## config.mk

```make
export PLATFORM = ihp-sg13g2
export DESIGN_NAME = rx_frame_seq
export DESIGN_NICKNAME = d
export VERILOG_FILES = /design/src/rtl/rx_frame_seq.sv
export SDC_FILE = /design/constraint.sdc
export NUM_CORES = 1
export LEC_CHECK = 0
export ABC_AREA = 1
export BUFFER_PORTS_ARGS = -buffer_cell sg13g2_buf_2
export CAP_MARGIN = 20
export CORE_MARGIN = 30
export CORE_UTILIZATION = 40
export DETAILED_ROUTE_END_ITERATION = 12
export PLACE_DENSITY = 0.63
export SLEW_MARGIN = 0
export SYNTH_ARGS = -nofsm -noshare
export SYNTH_HDL_FRONTEND = slang
export SYNTH_SLANG_ARGS = --single-unit
```

## constraint.sdc

```tcl
create_clock -name CLK_I -period 1.4 [get_ports CLK_I]
set_clock_uncertainty 0.1 [all_clocks]
set_input_delay 0.28 -clock CLK_I [delete_from_list [all_inputs] [get_ports CLK_I]]
set_output_delay 0.28 -clock CLK_I [all_outputs]
set_load 0.005 [all_outputs]
```

## src/rtl/rx_frame_seq.sv

```systemverilog
// Receive-frame sequencer: splits a Wishbone-style sample stream into OFDM
// symbols, tags each forwarded beat and caps the number of symbols per frame.
//
// state | meaning
// IDLE  | no frame open, counters at 0, waiting for the first beat
// RUN   | forwarding beats, tagging symbol index / start / preamble
// DROP  | symbol limit reached, beats acked and discarded
// CLOSE | upstream frame ended, draining the output register
module rx_frame_seq #(
   parameter int NFFT    = 2048,
   parameter int NPRE    = 2,
   parameter int MAX_SYM = 64,
   parameter int SW      = 8
) (
   input  logic          CLK_I,
   input  logic          RST_I,
   input  logic [31:0]   DAT_I,
   input  logic          CYC_I,
   input  logic          STB_I,
   input  logic          WE_I,
   output logic          ACK_O,
   output logic [31:0]   DAT_O,
   output logic          CYC_O,
   output logic          STB_O,
   output logic          WE_O,
   input  logic          ACK_I,
   output logic          SOS_O,
   output logic          PRE_O,
   output logic [SW-1:0] SYM_IDX_O,
   output logic          FRAME_DONE_O,
   output logic          ERR_PART_O,
   output logic          ERR_OVF_O
);

   localparam int LW = $clog2(NFFT);
   localparam logic [LW-1:0] SAMP_LAST = LW'(NFFT - 1);
   localparam logic [SW:0]   SYM_LAST  = (SW+1)'(MAX_SYM - 1);
   localparam logic [SW:0]   NPRE_C    = (SW+1)'(NPRE);

   typedef enum logic [1:0] {
      ST_IDLE,
      ST_RUN,
      ST_DROP,
      ST_CLOSE
   } state_t;

   state_t          state_q, state_d;
   logic [LW-1:0]   samp_q, samp_d;
   logic [SW:0]     sym_q, sym_d;
   logic [31:0]     dat_q, dat_d;
   logic            we_q, we_d;
   logic            sos_q, sos_d;
   logic            pre_q, pre_d;
   logic [SW-1:0]   idx_q, idx_d;
   logic            stb_q, stb_d;
   logic            cyc_q, cyc_d;
   logic            done_q, done_d;
   logic            err_part_q, err_part_d;
   logic            err_ovf_q, err_ovf_d;
   logic            ack;
   logic            in_xfer;
   logic            out_xfer;
   logic            load;

   // Upstream accept: back-pressure passes straight through while forwarding.
   always_comb begin
      ack = 1'b0;
      case (state_q)
         ST_IDLE, ST_RUN: ack = ~stb_q | ACK_I;
         ST_DROP:         ack = 1'b1;
         default:         ack = 1'b0;
      endcase
   end

   assign in_xfer  = STB_I & CYC_I & ack;
   assign out_xfer = stb_q & ACK_I;

   // Next-state, counter and output-register logic.
   always_comb begin
      state_d    = state_q;
      samp_d     = samp_q;
      sym_d      = sym_q;
      dat_d      = dat_q;
      we_d       = we_q;
      sos_d      = sos_q;
      pre_d      = pre_q;
      idx_d      = idx_q;
      stb_d      = stb_q & ~out_xfer;
      cyc_d      = cyc_q;
      done_d     = 1'b0;
      err_part_d = err_part_q;
      err_ovf_d  = err_ovf_q;
      load       = 1'b0;

      case (state_q)
         ST_IDLE: begin
            if (in_xfer) begin
               load       = 1'b1;
               cyc_d      = 1'b1;
               err_part_d = 1'b0;
               err_ovf_d  = 1'b0;
               state_d    = ST_RUN;
            end
         end
         ST_RUN: begin
            if (!CYC_I) begin
               err_part_d = (samp_q != '0);
               state_d    = ST_CLOSE;
            end else if (in_xfer) begin
               load = 1'b1;
               if (samp_q == SAMP_LAST && sym_q == SYM_LAST) begin
                  state_d = ST_DROP;
               end
            end
         end
         ST_DROP: begin
            if (!CYC_I) begin
               state_d = ST_CLOSE;
            end else if (in_xfer) begin
               err_ovf_d = 1'b1;
            end
         end
         default: begin
            if (!stb_q || out_xfer) begin
               cyc_d   = 1'b0;
               done_d  = 1'b1;
               stb_d   = 1'b0;
               samp_d  = '0;
               sym_d   = '0;
               state_d = ST_IDLE;
            end
         end
      endcase

      // A new beat overwrites the output register even if it drains this cycle.
      if (load) begin
         dat_d = DAT_I;
         we_d  = WE_I;
         sos_d = (samp_q == '0);
         pre_d = (sym_q < NPRE_C);
         idx_d = sym_q[SW-1:0];
         stb_d = 1'b1;
         if (samp_q == SAMP_LAST) begin
            samp_d = '0;
            sym_d  = sym_q + 1'b1;
         end else begin
            samp_d = samp_q + 1'b1;
         end
      end
   end

   // State and output registers with synchronous reset.
   always_ff @(posedge CLK_I) begin
      if (RST_I) begin
         state_q    <= ST_IDLE;
         samp_q     <= '0;
         sym_q      <= '0;
         dat_q      <= '0;
         we_q       <= 1'b0;
         sos_q      <= 1'b0;
         pre_q      <= 1'b0;
         idx_q      <= '0;
         stb_q      <= 1'b0;
         cyc_q      <= 1'b0;
         done_q     <= 1'b0;
         err_part_q <= 1'b0;
         err_ovf_q  <= 1'b0;
      end else begin
         state_q    <= state_d;
         samp_q     <= samp_d;
         sym_q      <= sym_d;
         dat_q      <= dat_d;
         we_q       <= we_d;
         sos_q      <= sos_d;
         pre_q      <= pre_d;
         idx_q      <= idx_d;
         stb_q      <= stb_d;
         cyc_q      <= cyc_d;
         done_q     <= done_d;
         err_part_q <= err_part_d;
         err_ovf_q  <= err_ovf_d;
      end
   end

   assign ACK_O        = ack;
   assign DAT_O        = dat_q;
   assign CYC_O        = cyc_q;
   assign STB_O        = stb_q;
   assign WE_O         = we_q;
   assign SOS_O        = sos_q;
   assign PRE_O        = pre_q;
   assign SYM_IDX_O    = idx_q;
   assign FRAME_DONE_O = done_q;
   assign ERR_PART_O   = err_part_q;
   assign ERR_OVF_O    = err_ovf_q;

endmodule
```

==> results.md, run 1 <==
- Rows: 32
- Core area: 14,600 um2
- Number of port buffers: 86
- Cell area after synthesis: 5910 um2
- CTS Buf Count: 17
- Leak pwr: 441 nW
- Critical Path AT: 1.53 ns
- NumNets Final: 642
- DR DRC count: 0
- WS Path Type: flip-flop to flip-flop
- Share of layout cells above drive strength 1: 0.209
- Max-fanout violation count: 1
- Fmax: 702 MHz
- Commonest non-fill, non-tap cell in the layout: buf_2
- Chip height: 182 um
- RSZ-0062 raised after global routing: true
- Routability congestion estimate: 0.564
- Area leader, netlist: dfrbpq_1
- Multi-input gate area: 2000 um2
- Clock-pin slew on the worst setup and hold paths: 0.03 ns
- Max-slew headroom: 0.918
- FF+latch count, synth: 70
- Root buffer cell: buf_4
- Synth area leaders: dfrbpq_1 (58%), a21oi_1 (9.5%), o21ai_1 (7.5%)
- WL per Instance: 20.5 um
- Via count: 3,009
- Worst hold slack: 0.0370 ns
- CP Max Fanout: 3
- First-pass GRT wire length: 19,000 um
- Mapped Cells: 381
- Crit-path leading delay family: simple AND/OR/NAND/NOR gates
- Detail Route Antenna Nets: 0
- Min setup slack post-route: -0.0255 ns
- Ant diodes: 0
- Clk buf depth: 2
- Synth-to-Final Area Change: 37.3%
- Worst-Margin Slew: 0.205 ns
- Vias/cell: 4.88
- Setup crit start kind: flip-flop
- Num ports: 87
- Total GRT Usage: 0.0511
- Global route total overflow: 0
- CTS tree: built
- Initial DRC Count: 124
- Vias in the first global route: 2,981
- Post-Route WL: 12,700 um
- Yosys top cell area share: 0.580
- CP required: 1.51 ns
- H-tree depth: 4
- Crit. End Element: flip-flop
- Tcrit/Tclk final: 1.02
- Syn_area_per_cell: 15.5 um2
- Seq/Total Area, Yosys: 0.580
- Total power: 4.95 mW
- Post-detail-place hpwl: 10,300 um
- Setup Viol. Count Final: 7
- DRT Pass-1 Iters: 4
- Final min period: 1.43 ns
- Register area: 3430 um2
- Initial antenna violation count: 0
- Max Cap Viol: 0
- Die area: 33,000 um2
- Pwr Density: 610 nW/um2
- Worst-path cell chain: nand2_2, nor3_2, nand4_1, nor3_2, nand3_1, buf_1, nor2b_2, nand2_2, xor2_1, nor2_1
- Sink Count: 70
- Final hold violation count: 0
- Starting Density: 0.404
- Fill cells: 857
- Clock latency on the worst-skew pair: 0.33 ns
- Status: complete, but fails checks
- DRT Metal2 WL: 6860 um
- Pre-CTS setup slack: -0.0632 ns
- Peak VDD IR: 8.30 mV
- Fin. max-slew vios: 0
- Hold WC Path Type: input pin to flip-flop
- DR top layer: Metal5
- Largest stage delay on the critical path: 0.19 ns
- Die W: 182 um
- Unique masters post-synth: 21
- CP bufs+invs: 1
- Slowest-stage cell, CP: dfrbpq_2
- Commonest cells after routing, fill and taps aside: buf_2 (94), inv_1 (78), tiehi (70)
- Yosys warnings: 1
- N_taps: 0
- DR WL Metal3: 5670 um
- Final core utilization: 0.555
- Failing checks: max-fanout violations, negative setup slack
- Wire length on Metal4: 134 um
- Largest net degree at the start of global routing: 17
-- timing repair --
action | 4_1_cts | 5_1_grt
pin swaps | 1 | 4
setup endpoints to repair | 6 | 12
hold endpoints to repair | 0 | 0
setup buffers | 2 | 5
hold buffers | 0 | 0
resized for setup | 4 | 8
-- cells by family after synthesis --
| group | after synthesis | share of synthesized area |
|---|---|---|
| buf+inv | 87 | 0.0856 |
| compound gates | 119 | 0.189 |
| xor+xnor | 1 | 0.00245 |
| simple gates | 103 | 0.141 |
| flops | 70 | 0.580 |
| other cells | 1 | 0.00123 |
-- where the power goes --
part | switching, mW | internal (mW)
Combinational | 0.293 | 0.213
Clock | 0.572 | 0.922
Sequential | 0.0511 | 2.90
-- cell usage after synthesis --
master,count
tiehi,1
xor2_1,1
inv_1,69
o21ai_1,49
buf_1,18
a22oi_1,1
nor3_2,2
nor2_2,2
nor4_1,2
a21oi_1,62
nand2_1,48
nand2b_1,1
nand3_1,9
nor2_1,24
nor3_1,7
dfrbpq_1,70
a221oi_1,7
nand2_2,1
nand3b_1,1
nor2b_1,3
nand4_1,3
-- per-stage QoR --
stage               cells  cell area (um2)  setup TNS (ns)
floorplan             450             6420         -0.0129
global placement      578             7540         -0.0911
detailed placement    578             7540          -0.197
CTS                   612             8050         -0.0153
global route          617             8120           -1.40
finish                617             8120          -0.129
-- registers in the layout (all words and copies together) (netlist names) --
signal        flops
sym_q             9
STB_O             1
DAT_O            32
PRE_O             1
samp_q           11
CYC_O             1
SYM_IDX_O         8
state_q           2
WE_O              1
SOS_O             1
ERR_PART_O        1
FRAME_DONE_O      1
ERR_OVF_O         1
-- path summary, 6_finish.rpt --
path	cells after the start	from	slack, ns	endpoint
hold / removal	3	STB_I	0.04	ERR_OVF_O
setup / recovery	10	samp_q[1]	-0.03	sym_q[8]
setup reg to reg	10	samp_q[1]	-0.03	sym_q[8]
hold reg to reg	2	DAT_O[15]	0.19	DAT_O[15]
-- tightest hold or removal path, stage by stage --
cell     delay [ns]
buf_2          0.06
nand2_1        0.04
a21oi_1        0.06
-- routing by layer --
layer   vias up  track usage
Metal5        -            0
Metal4        4     0.000133
Metal3       49       0.0837
Metal2     1268        0.125
Metal1     1688            -
-- area by class of cell --
| cell class | instances | share of cell area |
|---|---|---|
| tie | 70 | 0.0626 |
| clock buffer | 22 | 0.0528 |
| multi-input combinational | 223 | 0.246 |
| clock inverter | 10 | 0.00671 |
| sequential | 70 | 0.423 |
| timing repair buffer | 153 | 0.162 |
| inverter | 69 | 0.0465 |
Power figures use the tool's default switching activity.
==> run 2, diff against run 1 <==
Settings changed: CTS_BUF_LIST set to sg13g2_buf_8.
==> results.md, run 2 (synthesis results as in run 1) <==
- N_taps: 0 (unchanged)
- Initial DRC Count: 129 (+4.0%)
- Routability congestion estimate: 0.564 (unchanged)
- Placed Area: 7540 um2 (unchanged)
- First-pass GRT wire length: 19,000 um (-0.46%)
- Die W: 182 um (unchanged)
- Peak VDD IR: 8.31 mV (+0.16%)
- Setup Viol. Count Final: 7 (unchanged)
- Max reg flops: 32 (unchanged)
- Total power: 4.94 mW (about the same)
- Largest net degree at the start of global routing: 17 (unchanged)
- WL per Instance: 20.8 um (+1.3%)
- CTS Buf Count: 17 (unchanged)
- Final hold violation count: 0 (unchanged)
- Vias in the first global route: 2,971 (-0.34%)
- Max-slew headroom: 0.918 (about the same)
- Critical Path AT: 1.43 ns (-0.10 ns)
- DR DRC count: 0 (unchanged)
- Fin. max-slew vios: 0 (unchanged)
- Num ports: 87 (unchanged)
- Vias/cell: 4.86 (-0.41%)
- Worst-Margin Slew: 0.206 ns (+0.000886 ns)
- Crit. End Element: flip-flop
- Pint: 4.02 mW (-0.15%)
- Ant diodes: 0 (unchanged)
- NetSw: 918 uW (+0.18%)
- Flop pwr share: 0.597 (about the same)
- WS Path Type: flip-flop to flip-flop
- Post-Route WL: 12,800 um (+0.78%)
- Failing checks: max-fanout violations, negative setup slack
- Clk buf depth: 2 (unchanged)
- Rows: 32 (unchanged)
- Post-detail-place hpwl: 10,300 um (unchanged)
- Clock-pin slew on the worst setup and hold paths: 0.03 ns (about the same)
- Max Cap Viol: 0 (unchanged)
- Sink Count: 70 (unchanged)
- Commonest cells after routing, fill and taps aside: buf_2 (92), inv_1 (83), tiehi (70)
- Fill cells: 851 (-0.70%)
- Root buffer cell: buf_8
- Max-fanout violation count: 1 (unchanged)
- NumNets Final: 639 (-0.47%)
- DRT Pass-1 Iters: 4 (unchanged)
- Die area: 33,000 um2 (unchanged)
- Switch share: 0.186 (+0.000494)
- Commonest non-fill, non-tap cell in the layout: buf_2
- Chip height: 182 um (unchanged)
- Final instance area: 8120 um2 (about the same)
- CP Max Fanout: 6 (+3)
- Tcrit/Tclk final: 1.02 (about the same)
- Global route total overflow: 0 (unchanged)
- Setup crit start kind: flip-flop
- CTS hold repair buffers: 0 (unchanged)
- CTS tree: built
- H-tree depth: 4 (unchanged)
- Via count: 2,982 (-0.90%)
- Proportion of power drawn by combinational gates: 0.102 (about the same)
- Status: complete, but fails checks
- Final min period: 1.42 ns (-0.00108 ns)
- Synth-to-Final Area Change: 37.3% (about the same)
- Leak pwr: 442 nW (+0.23%)
- Initial antenna violation count: 0 (unchanged)
- Clock latency on the worst-skew pair: 0.23 ns (-0.10 ns)
- Pwr Density: 609 nW/um2 (-0.13%)
- Hold WC Path Type: input pin to flip-flop
- Final core utilization: 0.555 (about the same)
- Starting Density: 0.404 (unchanged)
- Share of layout cells above drive strength 1: 0.218 (+0.00916)
- Min setup slack post-route: -0.0244 ns (+0.00108 ns)
- Number of port buffers: 86 (unchanged)
- Core area: 14,600 um2 (unchanged)
- Total GRT Usage: 0.0511 (about the same)
- CP required: 1.40 ns (-0.11 ns)
- Detail Route Antenna Nets: 0 (unchanged)
- Clock power share: 0.301 (about the same)
- Fmax: 702 MHz (about the same)
- RSZ-0062 raised after global routing: true
run 2: cell types whose count changed in the layout (fill, tap and decap cells not counted), sizes merged:
cell | previous run | this run
buf | 175 | 167
inv | 79 | 84
run 2: area by class of cell:
type                            count  area, um2  area share
Clock buffer                       17        401      0.0494
Clock inverter                     15       81.6      0.0101
Inverter                           69        377      0.0465
Multi-Input combinational cell    223       2030       0.250
Sequential cell                    70       3430       0.423
Tie cell                           70        508      0.0626
Timing Repair Buffer              150       1290       0.159
run 2: critical path: stages (launching register included):
cell      delay, ns
dfrbpq_2       0.19
nand2_2        0.07
nor3_2         0.09
nand4_1        0.16
nor3_2         0.11
nand3_1        0.17
nor2_2         0.12
buf_2          0.11
nor2_2         0.07
nand2_1        0.06
a21oi_2        0.05
run 2: per-layer routing:
metal	up-vias	routed length, um	track usage
Metal5	-	0	0
Metal1	1680	-	-
Metal3	42	5710	0.0848
Metal4	0	148	0.000133
Metal2	1260	6910	0.123
run 2: worst paths after layout:
kind	slack (ns)	start	cells after the start	end
max	-0.02	samp_q[1]	10	sym_q[1]
min	0.14	STB_I	3	ERR_OVF_O
max reg2reg	-0.02	samp_q[1]	10	sym_q[1]
min reg2reg	0.18	DAT_O[15]	2	DAT_O[15]
run 2: power by group through the flow:
| stage | Combinational [mW] | Clock [mW] | Sequential, mW |
|---|---|---|---|
| 3_5_place_dp | 0.503 | 0 | 2.97 |
| 4_1_cts | 0.508 | 1.53 | 2.95 |
| 5_1_grt | 0.573 | 1.61 | 2.96 |
| 3_3_place_gp | 0.497 | 0 | 2.97 |
| 6_report | 0.505 | 1.49 | 2.95 |
| 2_1_floorplan | 0.253 | 0 | 2.97 |
run 2: timing repair:
item | 4_1_cts | 5_1_grt
endpoints found under the setup margin | 5 | 19
setup buffers | 2 | 2
resized for setup | 2 | 15
pin swaps | 1 | 2
run 2: through the flow:
| step | TNS, ns | setup slack, ns | hold WS, ns | instances |
|---|---|---|---|---|
| floorplan | -0.0129 | -0.0129 | 0.170 | 450 |
| global placement | -0.0911 | -0.0240 | 0.173 | 578 |
| detailed placement | -0.197 | -0.0632 | 0.177 | 578 |
| CTS | -0.0114 | -0.0114 | 0.132 | 612 |
| global route | -0.908 | -0.126 | 0.117 | 614 |
| finish | -0.115 | -0.0244 | 0.139 | 614 |
